File: src/rtl/vending_pkg.sv
// Shared types and constants for the vending machine controller.
// State encoding, one-hot item codes and item prices.
package vending_pkg;

   typedef enum logic [1:0] {
      IDLE    = 2'd0,
      COLLECT = 2'd1,
      VEND    = 2'd2,
      CHANGE  = 2'd3
   } state_e;

   localparam logic [3:0] ITEM_A = 4'b0001;
   localparam logic [3:0] ITEM_B = 4'b0010;
   localparam logic [3:0] ITEM_C = 4'b0100;
   localparam logic [3:0] ITEM_D = 4'b1000;

   localparam logic [2:0] PRICE_A = 3'd1;
   localparam logic [2:0] PRICE_B = 3'd2;
   localparam logic [2:0] PRICE_C = 3'd3;
   localparam logic [2:0] PRICE_D = 3'd5;

endpackage

File: src/rtl/item_price_lut.sv
// Combinational price lookup: one-hot item select -> price in units.
// onehot_o is low for any pattern that is not exactly one bit set
// (including all-zero); price_o is 0 in that case.
module item_price_lut
   import vending_pkg::*;
(
   input  logic [3:0] item_sel_i,
   output logic [2:0] price_o,
   output logic       onehot_o
);

   // Decode the select into a price and flag illegal selects
   always_comb begin
      price_o  = '0;
      onehot_o = 1'b1;
      case (item_sel_i)
         ITEM_A:  price_o = PRICE_A;
         ITEM_B:  price_o = PRICE_B;
         ITEM_C:  price_o = PRICE_C;
         ITEM_D:  price_o = PRICE_D;
         default: onehot_o = 1'b0;
      endcase
   end

endmodule

File: src/rtl/vending_controller.sv
// Vending machine sequencing FSM: coin credit, item selection, dispense
// handshake and unit-by-unit change return. All outputs are registered.
// Optional feature macro: VEND_TIMEOUT_EN -- inactivity auto-refund in COLLECT.
module vending_controller
   import vending_pkg::*;
#(
   parameter int CREDIT_W       = 4,
   parameter int MAX_CREDIT     = 15,
   parameter int TIMEOUT_CYCLES = 1000
) (
   input  logic                clk,
   input  logic                rst_n,
   input  logic                coin_valid,
   input  logic [1:0]          coin_value,
   input  logic                sel_valid,
   input  logic [3:0]          item_sel,
   input  logic                cancel,
   input  logic                vend_ready,
   output logic                vend_valid,
   output logic [3:0]          vend_item,
   output logic                change_pulse,
   output logic [CREDIT_W-1:0] credit,
   output logic                busy,
   output logic                coin_reject,
   output logic                sel_err,
   output logic                sel_insuff
);

   localparam int SUM_W = CREDIT_W + 1;

   state_e              state_q, state_d;
   logic [CREDIT_W-1:0] credit_q, credit_d;
   logic [3:0]          item_q, item_d;
   logic                vend_valid_q, change_pulse_q, busy_q;
   logic                coin_reject_q, coin_reject_d;
   logic                sel_err_q, sel_err_d;
   logic                sel_insuff_q, sel_insuff_d;

   logic [2:0]          price;
   logic                sel_onehot;
   logic                coin_ev;
   logic [SUM_W-1:0]    coin_sum;
   logic                coin_fits;
   logic                price_ok;
   logic                activity;     // accepted coin or acted-on selection
   logic                timeout_hit;

   item_price_lut u_lut (
      .item_sel_i (item_sel),
      .price_o    (price),
      .onehot_o   (sel_onehot)
   );

   // A zero-valued coin strobe is treated as no coin at all
   assign coin_ev   = coin_valid && (coin_value != 2'd0);
   assign coin_sum  = {1'b0, credit_q} + SUM_W'(coin_value);
   assign coin_fits = (coin_sum <= SUM_W'(MAX_CREDIT));
   assign price_ok  = (CREDIT_W'(price) <= credit_q);

   // Next-state, credit and pulse decode; one event per cycle in IDLE/COLLECT
   always_comb begin
      state_d       = state_q;
      credit_d      = credit_q;
      item_d        = item_q;
      coin_reject_d = 1'b0;
      sel_err_d     = 1'b0;
      sel_insuff_d  = 1'b0;
      activity      = 1'b0;
      case (state_q)
         IDLE, COLLECT: begin
            if (cancel) begin
               state_d = (credit_q != '0) ? CHANGE : IDLE;
            end else if (coin_ev) begin
               if (coin_fits) begin
                  credit_d = coin_sum[CREDIT_W-1:0];
                  state_d  = COLLECT;
                  activity = 1'b1;
               end else begin
                  coin_reject_d = 1'b1;
               end
            end else if (sel_valid) begin
               activity = 1'b1;
               if (!sel_onehot) begin
                  sel_err_d = 1'b1;
               end else if (!price_ok) begin
                  sel_insuff_d = 1'b1;
               end else begin
                  credit_d = credit_q - CREDIT_W'(price);
                  item_d   = item_sel;
                  state_d  = VEND;
               end
            end else if (state_q == COLLECT && timeout_hit) begin
               state_d = CHANGE;
            end
         end
         VEND: begin
            coin_reject_d = coin_ev;
            if (vend_ready) state_d = (credit_q != '0) ? CHANGE : IDLE;
         end
         CHANGE: begin
            coin_reject_d = coin_ev;
            if (credit_q <= CREDIT_W'(1)) begin
               credit_d = '0;
               state_d  = IDLE;
            end else begin
               credit_d = credit_q - 1'b1;
            end
         end
         default: state_d = IDLE;
      endcase
   end

`ifdef VEND_TIMEOUT_EN
   localparam int TO_W = (TIMEOUT_CYCLES > 1) ? $clog2(TIMEOUT_CYCLES) : 1;

   logic [TO_W-1:0] to_cnt_q, to_cnt_d;

   // Counter holds the number of quiet cycles already spent in COLLECT
   assign timeout_hit = (to_cnt_q == TO_W'(TIMEOUT_CYCLES - 1));

   // Count quiet cycles in COLLECT; saturate so a rejected coin cannot wrap it
   always_comb begin
      to_cnt_d = '0;
      if (state_q == COLLECT && state_d == COLLECT && !activity)
         to_cnt_d = timeout_hit ? to_cnt_q : to_cnt_q + 1'b1;
   end

   // Inactivity counter register
   always_ff @(posedge clk) begin
      if (!rst_n) to_cnt_q <= '0;
      else        to_cnt_q <= to_cnt_d;
   end
`else
   logic unused_timeout;

   assign timeout_hit    = 1'b0;
   assign unused_timeout = activity ^ (TIMEOUT_CYCLES != 0);
`endif

   // State, credit and registered outputs
   always_ff @(posedge clk) begin
      if (!rst_n) begin
         state_q        <= IDLE;
         credit_q       <= '0;
         item_q         <= '0;
         vend_valid_q   <= 1'b0;
         change_pulse_q <= 1'b0;
         busy_q         <= 1'b0;
         coin_reject_q  <= 1'b0;
         sel_err_q      <= 1'b0;
         sel_insuff_q   <= 1'b0;
      end else begin
         state_q        <= state_d;
         credit_q       <= credit_d;
         item_q         <= item_d;
         vend_valid_q   <= (state_d == VEND);
         change_pulse_q <= (state_d == CHANGE);
         busy_q         <= (state_d == VEND) || (state_d == CHANGE);
         coin_reject_q  <= coin_reject_d;
         sel_err_q      <= sel_err_d;
         sel_insuff_q   <= sel_insuff_d;
      end
   end

   assign vend_valid   = vend_valid_q;
   assign vend_item    = item_q;
   assign change_pulse = change_pulse_q;
   assign credit       = credit_q;
   assign busy         = busy_q;
   assign coin_reject  = coin_reject_q;
   assign sel_err      = sel_err_q;
   assign sel_insuff   = sel_insuff_q;

endmodule

File: config.mk
export PLATFORM = ihp-sg13g2
export DESIGN_NAME = vending_controller
export DESIGN_NICKNAME = d
export VERILOG_FILES = /design/src/rtl/vending_pkg.sv /design/src/rtl/item_price_lut.sv /design/src/rtl/vending_controller.sv
export SDC_FILE = /design/constraint.sdc
export NUM_CORES = 1
export LEC_CHECK = 0
export BUFFER_PORTS_ARGS = -buffer_cell sg13g2_buf_2
export CORE_ASPECT_RATIO = 1.1
export CORE_MARGIN = 24
export CORE_UTILIZATION = 50
export CTS_CLUSTER_SIZE = 8
export DETAILED_ROUTE_END_ITERATION = 8
export PLACE_DENSITY = 0.75
export REMOVE_ABC_BUFFERS = 1
export SETUP_SLACK_MARGIN = 0.3
export SLEW_MARGIN = 10
export SYNTH_ARGS = -nofsm -noshare
export SYNTH_HDL_FRONTEND = slang
export SYNTH_SLANG_ARGS = --single-unit
File: constraint.sdc
create_clock -name clk -period 1.3 [get_ports clk]
set_clock_uncertainty 0.2 [all_clocks]
set_input_delay 0.065 -clock clk [delete_from_list [all_inputs] [get_ports clk]]
set_output_delay 0.065 -clock clk [all_outputs]
set_load 0.1 [all_outputs]
==> results of run 1 <==
-- tightest hold or removal path: stages --
cell	delay, ns
buf_2	0.10
o21ai_1	0.05
a21oi_1	0.03
-- cells in the mapped netlist (all sizes together) (3+ instances only) --
cell type and number:
o21ai 24, a21oi 15, nand2b 6, buf 9, nor2b 10, nor3 7, nand2 8, dfrbpq 15
xnor2 4, nand3 3, or2 4, a22oi 3, mux2 9, nand4 4, and2 8, nor2 16
inv 6
-- final cells by class --
type,count,area (um^2),area share
Sequential cell,15,742,0.212
Clock buffer,5,45.4,0.0129
Clock inverter,1,5.44,0.00155
Tie cell,15,109,0.0311
Multi-Input combinational cell,135,1440,0.411
Timing Repair Buffer,118,1130,0.323
Inverter,6,32.7,0.00932
-- routing by layer --
metal	GRT usage	wire length, um	up-vias
Metal5	0	33	-
Metal4	0.00911	1090	5
Metal3	0.0853	2460	161
Metal2	0.185	3350	817
Metal1	-	-	835
-- report_power, final --
group / internal, W / switching [W]
logic: 0.000195 / 0.000272
registers: 0.000657 / 0.0000145
clock network: 0.0000785 / 0.000108
total: 0.000931 / 0.000395
-- repair_timing --
action,CTS,global route
pin swaps,19,15
endpoints found under the setup margin,19,19
gates resized for setup,24,16
hold endpoints to repair,9,6
setup buffers,11,12
-- stage by stage --
step	total power [W]	utilization	hold WS, ns
floorplan	0.000896	-	-0.0485
global placement	0.00103	0.673	0.0561
detailed placement	0.00104	0.673	0.0592
CTS	0.00128	0.748	-0.109
global route	0.00139	0.789	-0.111
finish	0.00133	0.789	-0.0968
-- state kept, by name (all words and copies together), names as in the netlist --
| signal | cells |
|---|---|
| sel_err | 1 |
| change_pulse | 1 |
| vend_item | 4 |
| vend_valid | 1 |
| credit | 4 |
| coin_reject | 1 |
| state_q | 2 |
| sel_insuff | 1 |
-- cell usage in the layout, fill, tap and decap left out, drive strengths merged, types with 2 or more instances in the layout --
cell / Yosys / routed
a21oi: 15 / 15
buf: 9 / 120
nand3: 3 / 3
and3: 2 / 2
nor4: 2 / 2
nor2b: 10 / 10
or3: 2 / 2
o21ai: 24 / 24
a221oi: 2 / 2
nand3b: 2 / 2
inv: 6 / 7
nand2: 8 / 8
nand2b: 6 / 6
tiehi: 1 / 15
nor2: 16 / 16
xnor2: 4 / 4
nor3: 7 / 7
a22oi: 3 / 3
and2: 8 / 8
mux2: 9 / 9
dlygate4sd3: 0 / 3
dfrbpq: 15 / 15
or2: 4 / 4
nand4: 4 / 4
-- logic make-up (layout without fill, tap and decap cells) --
kind of cell    after synthesis  in the layout  share of synthesized area
flops                        15             15                      0.310
simple gates                 76             76                      0.297
mux                           9              9                     0.0689
buf+inv                      16            130                      0.108
xor+xnor                      5              5                     0.0306
other cells                   1             15                    0.00306
compound gates               45             45                      0.183
-- worst max path at each step --
stage,from,cells after the start,endpoint,slack (ns)
2_1_floorplan,credit[1],7,vend_item[0],-0.59
3_3_place_gp,credit[1],8,credit[0],-0.21
3_5_place_dp,credit[1],6,credit[0],-0.22
4_1_cts,credit[1],6,credit[0],-0.16
5_1_grt,credit[1],8,credit[0],-0.32
6_report,credit[0],8,credit[0],-0.23
==> metrics.txt, run 1 <==
timing-limited maximum frequency 652 MHz; IR Drop Worst-Case VDD 2.70 mV; residual DRC count 0; Worst-path clk slew 0.06 ns; CTS Hold Bufs 3; Synth Cell Area 2370 um^2; reg2reg path depth 8; Synth area leader dfrbpq_1; hold depth 3; DP HPWL 4.82 mm; final setup violation count 13; status finished, violations left; worst slew pin tran 0.223 ns; initial core utilization 0.534; wire per inst 23.5 um; Core ar. 4440 um^2; MaxCap Viol Count 0; PD cells 378 nW/um^2; crit path buf inv count 1; Synth top area share 0.310; sequential fraction of the synthesis area 0.310; #FFs+latches synth 15; WS Path Type reg2reg; Final Max Slew Viols 0; CP delay by family, top compound AO/OA/AOI/OAI gates; dominant cells by area after synthesis dfrbpq_1 31%, o21ai_1 9.2%, mux2_1 6.9%, a21oi_1 5.4%, nor2_1 4.3%; # IOs 26; synth warn 1; pre-CTS WS -0.222 ns; max-fanout violation count 0; hold slack -0.0968 ns; most frequent CP cell o21ai_1; Worst-Skew Late Latency 0.18 ns; Critical Path Start Type flop; Netlist cell types 35; CTS tree built; worst-path cell chain nor2_2 -> a22oi_1 -> a221oi_1 -> buf_2 -> o21ai_1 -> nor2b_2 -> mux2_1 -> o21ai_1; total CTS buffers 5; final WL 6.93 mm; clk sinks 15; CTS HTree Levels 2; pin count of the biggest net entering global routing 9; fin crit share 1.18; Final Cell Area 3500 um^2; internal reg-to-reg setup slack -0.23 ns; # fillers 189; global placement routability congestion 0.502; tap cells 0; Worst Slack Setup Final -0.234 ns; Die Height 120 um; Post-DP Area 2990 um^2; cells after synthesis 167; via/cell ratio 6.16; Crit Reg-Reg Endpoint credit[0]; Slew headroom 0.911; slowest stage delay, CP 0.23 ns; initial antenna violation count 0; Worst Path Required 1.14 ns; CP max-delay cell dfrbpq_2; synthesis-to-layout area growth 47.7%; Synth Flop Type dfrbpq_1; CP arrival 1.37 ns; placed cells 263; crit path max fanout 6; vias in the first global route 1610; Net count, final 308; Worst Hold Class in2reg; grt total ovfl 0; Endpoint, Worst Hold state_q[0]; Finished Layout Cells 295; Ant. Diodes 0; Avg Cell Area, Syn 14.2 um^2; root buf cell buf_2; reg2reg start credit[0]; share of cells above drive strength 1 0.231; DR vias 1818; Die W 114 um; Crit. End Element flop; CTS max path bufs 2; Final Hold Violating Endpoints 6; DRT antenna net count 0; gr usage total 0.0665; failing checks hold timing, setup timing; RSZ-0062 raised after global routing yes; first-pass GRT wire length 10.1 mm; P_leak 85.9 nW; Initial DRT Pass Iterations 5; IO Port Bufs 25; DRT iter0 DRCs 251; Setup TNS -2.47 ns; die area 13700 um^2; row cnt 18; crit path time final 1.53 ns; Hold Startpoint rst_n
(Power assumes the default switching activity.)
==> run 2, diff against run 1 <==
--- a/config.mk
+++ b/config.mk
@@ -6,12 +6,13 @@
 export NUM_CORES = 1
 export LEC_CHECK = 0
 export BUFFER_PORTS_ARGS = -buffer_cell sg13g2_buf_2
-export CORE_ASPECT_RATIO = 1.1
+export CELL_PAD_IN_SITES_DETAIL_PLACEMENT = 1
+export CELL_PAD_IN_SITES_GLOBAL_PLACEMENT = 1
 export CORE_MARGIN = 24
-export CORE_UTILIZATION = 50
+export CORE_UTILIZATION = 40
 export CTS_CLUSTER_SIZE = 8
 export DETAILED_ROUTE_END_ITERATION = 8
-export PLACE_DENSITY = 0.75
+export PLACE_DENSITY = 0.77
 export REMOVE_ABC_BUFFERS = 1
 export SETUP_SLACK_MARGIN = 0.3
 export SLEW_MARGIN = 10
==> metrics.txt, run 2 (synthesis gave the netlist of run 1 again) <==
status finished, violations left; failing checks hold timing, setup timing; residual DRC count 0; gr usage total 0.0680; WS Path Type reg2reg; Critical Path Start Type flop; timing-limited maximum frequency 622 MHz; initial core utilization 0.430; Metal3 routed WL 3.26 mm; Core ar. 5520 um^2; hold slack -0.0646 ns; Worst Slack Setup Final -0.308 ns; worst slew pin tran 0.268 ns; Worst Hold Class in2reg; final WL 8.78 mm; pre-CTS WS -0.314 ns; Final Cell Area 3440 um^2; global placement routability congestion 0.518; CTS tree built; root buf cell buf_4; via/cell ratio 6.34; PD cells 417 nW/um^2; Worst Path Required 1.17 ns; initial antenna violation count 0; IO Port Bufs 25; Slew headroom 0.893; row cnt 19; clk sinks 15; Power, Total 0.00144 W; DP HPWL 5.16 mm; Seq pwr share 0.470; final setup violation count 13; Combinational Power Share 0.343; vias in the first global route 1672; commonest non-fill, non-tap cell in the layout buf_1; synthesis-to-layout area growth 45.1%; Worst-path clk slew 0.04 ns; WL Metal2 4.45 mm; max-fanout violation count 0; fin util 0.624; tap cells 0; crit path time final 1.61 ns; internal power 0.00100 W; Clock power frac 0.187; crit path max fanout 8; Crit. End Element flop; DR vias 1821; pin count of the biggest net entering global routing 9; Ant. Diodes 0; share of cells above drive strength 1 0.268; top sig layer Metal5; wire per inst 30.6 um; Metal4 WL post-DR 1.05 mm; first-pass GRT wire length 11.8 mm; switching power 0.000433 W; CTS HTree Levels 2; P_leak 114 nW; switching share of power 0.302; # IOs 26; DRT iter0 DRCs 159; Final Max Slew Viols 0; Worst-Skew Late Latency 0.19 ns; DRT antenna net count 0; Net count, final 300; Die W 125 um; die area 15600 um^2; Die Height 125 um; IR Drop Worst-Case VDD 3.13 mV; total CTS buffers 5; Post-DP Area 2950 um^2; most frequent cells in the layout 61 x buf_1, 37 x buf_2, 24 x o21ai_1, 15 x tiehi, 12 x a21oi_1; RSZ-0062 raised after global routing yes; CP arrival 1.48 ns; Final Hold Violating Endpoints 3; grt total ovfl 0; MaxCap Viol Count 0; Initial DRT Pass Iterations 4; CTS max path bufs 2; fin crit share 1.24; CTS Hold Bufs 3
==> run 2: stage by stage <==
step,setup TNS (ns),cells
finish,-3.17,287
global route,-4.18,287
CTS,-1.69,278
detailed placement,-2.26,259
global placement,-1.71,259
floorplan,-6.01,171
==> run 2: layout make-up <==
type	count	area [um^2]
inverters	6	34.5
flip-flops and latches	15	742
fillers	418	2070
clock buffers	5	72.6
clock inverters	1	5.44
repair buffers	110	1030
multi-input cells	135	1450
tie cells	15	109
==> run 2: layer usage <==
layer	vias to the layer above	track usage
Metal1	819	-
Metal2	850	0.188
Metal3	149	0.0904
Metal4	3	0.00621
Metal5	-	0
==> run 2: path summary, 6_finish.rpt <==
kind,from,cells after the start,endpoint,slack (ns)
hold / removal,rst_n,3,state_q[0],-0.06
setup / recovery,credit[1],9,credit[3],-0.31
hold reg to reg,state_q[1],2,coin_reject,0.19
setup reg to reg,credit[1],9,credit[3],-0.31
==> run 2: power groups by stage <==
| stage | registers (W) | clock network, W | logic (W) |
|---|---|---|---|
| detailed placement | 0.000675 | 0 | 0.000371 |
| floorplan | 0.000757 | 0 | 0.000139 |
| finish | 0.000675 | 0.000268 | 0.000493 |
| CTS | 0.000671 | 0.000262 | 0.000435 |
| global placement | 0.000674 | 0 | 0.000358 |
| global route | 0.000676 | 0.000293 | 0.000524 |
==> run 2: critical path, stage by stage, from the launching register on <==
cell and delay (ns):
dfrbpq_2 0.21, buf_4 0.12, a21oi_1 0.06, o21ai_1 0.18
buf_2 0.13, buf_1 0.10, nand3_1 0.11, a21oi_1 0.13
mux2_1 0.20, nor2_2 0.05
==> run 2: timing repair <==
action	in CTS	in global routing
gates resized for setup	29	16
cloned	0	0
hold endpoints to repair	8	4
pin swaps	10	12
setup buffers	10	9
endpoints found under the setup margin	19	19
==> run 3, diff against run 2 <==
--- a/config.mk
+++ b/config.mk
@@ -12,6 +12,7 @@
 export CORE_UTILIZATION = 40
 export CTS_CLUSTER_SIZE = 8
 export DETAILED_ROUTE_END_ITERATION = 8
+export GPL_TIMING_DRIVEN = 1
 export PLACE_DENSITY = 0.77
 export REMOVE_ABC_BUFFERS = 1
 export SETUP_SLACK_MARGIN = 0.3
@@ -19,3 +20,4 @@
 export SYNTH_ARGS = -nofsm -noshare
 export SYNTH_HDL_FRONTEND = slang
 export SYNTH_SLANG_ARGS = --single-unit
+export TNS_END_PERCENT = 50
==> metrics.txt, run 3 (synthesis gave the netlist of run 1 again) <==
status finished, violations left; failing checks hold timing, setup timing; final WL 7.67 mm; Worst Slack Setup Final -0.298 ns; DRT antenna net count 0; Metal3 routed WL 2.93 mm; hold depth 3; Net count, final 297; Endpoint, Worst Hold state_q[0]; root buf cell buf_4; die area 15600 um^2; gr usage total 0.0638; Worst Path Required 1.12 ns; placed cells 259; first-pass GRT wire length 11.2 mm; hold slack -0.0475 ns; tap cells 0; grt total ovfl 0; initial antenna violation count 0; CTS Hold Bufs 3; RSZ-0062 raised after global routing yes; Crit Reg-Reg Endpoint credit[0]; DR vias 1692; synthesis-to-layout area growth 42.6%; Finished Layout Cells 284; Metal4 WL post-DR 577 um; wire per inst 27.0 um; Die W 125 um; # fillers 428; WS Path Type reg2reg; MaxCap Viol Count 0; Final Max Slew Viols 0; Worst Hold Class in2reg; residual DRC count 0; IO Port Bufs 25; Ant. Diodes 0; Multi-input gate area 1440 um^2; vias in the first global route 1634; total CTS buffers 5; DRT iter0 DRCs 186; CTS tree built; IR Drop Worst-Case VDD 3.33 mV; global placement routability congestion 0.518; share of cells above drive strength 1 0.243; reg2reg path depth 8; initial core utilization 0.430; Initial DRT Pass Iterations 4; Worst-path clk slew 0.04 ns; pin count of the biggest net entering global routing 9; CTS HTree Levels 2; crit path max fanout 4; DP HPWL 5.16 mm; timing-limited maximum frequency 626 MHz; Crit. End Element flop; crit path time final 1.60 ns; Slew headroom 0.912; CTS max path bufs 2; PD cells 411 nW/um^2; Setup TNS -2.98 ns; P_leak 118 nW; Power, Total 0.00139 W; fin crit share 1.23; reg2reg start credit[0]; WL Metal2 4.15 mm; worst slew pin tran 0.221 ns; CP arrival 1.42 ns; Final Hold Violating Endpoints 5; final setup violation count 13; Critical Path Start Type flop; # IOs 26; Hold Startpoint rst_n; register area 738 um^2; Worst-Skew Late Latency 0.18 ns; internal reg-to-reg setup slack -0.30 ns; max-fanout violation count 0; most frequent cells in the layout 61 x buf_1, 36 x buf_2, 24 x o21ai_1, 15 x tiehi, 13 x dfrbpq_1; Die Height 125 um; via/cell ratio 5.96; clk sinks 15; row cnt 19; Core ar. 5520 um^2; commonest non-fill, non-tap cell in the layout buf_1
## run 3: cell count changes in the layout (fill, tap and decap cells not counted), moves of 2 or more
| cell | delta |
|---|---|
| dfrbpq_1 | +2 |
| and2_1 | +2 |
| nor3_1 | +2 |
| and2_2 | -2 |
| nor3_2 | -2 |
| dfrbpq_2 | -2 |
| a21oi_2 | +2 |
| a21oi_1 | -2 |
## run 3: worst max path at each step
stage / from / slack, ns / endpoint
floorplan: credit[1] / -0.59 / vend_item[0]
global placement: credit[1] / -0.26 / credit[0]
detailed placement: credit[0] / -0.31 / credit[0]
CTS: credit[1] / -0.22 / credit[0]
global route: credit[0] / -0.42 / credit[0]
finish: credit[0] / -0.30 / credit[0]
## run 3: critical path: stages (launching register included)
cell      delay, ns
dfrbpq_2       0.21
nor2_2         0.04
a22oi_1        0.10
a221oi_1       0.13
buf_1          0.11
o21ai_1        0.14
nor2b_2        0.17
mux2_1         0.18
o21ai_1        0.16
## run 3: timing repair
| action | 4_1_cts | 5_1_grt |
|---|---|---|
| endpoints found under the setup margin | 19 | 19 |
| endpoints found under the hold margin | 8 | 5 |
| setup buffers | 10 | 6 |
| gates resized for setup | 23 | 11 |
| pin swaps | 10 | 12 |
## run 3: metal layers
layer / up-vias / track usage / share of wire
Metal2: 787 / 0.176 / 0.54
Metal5: - / 0 / 0
Metal4: 0 / 0.00177 / 0.075
Metal3: 87 / 0.0879 / 0.38
Metal1: 818 / - / -
## run 3: cell type report
class / instances / area share
repair buffers: 107 / 0.292
multi-input cells: 135 / 0.424
tie cells: 15 / 0.0322
clock inverters: 1 / 0.00161
inverters: 6 / 0.0102
flip-flops and latches: 15 / 0.218
clock buffers: 5 / 0.0215
## run 3: metrics by stage
step	instance area [um^2]	setup slack, ns	util
after floorplan	2250	-0.592	-
after global placement	2950	-0.260	0.535
after detailed placement	2950	-0.314	0.535
after CTS	3270	-0.222	0.593
after global routing	3380	-0.417	0.613
final	3380	-0.298	0.613
## run 3: power by group
part	switching, W	internal, W	total [W]
combinational	0.000277	0.000190	0.000466
clock	0.000110	0.000143	0.000253
sequential	0.0000126	0.000659	0.000672
total	0.000399	0.000992	0.00139
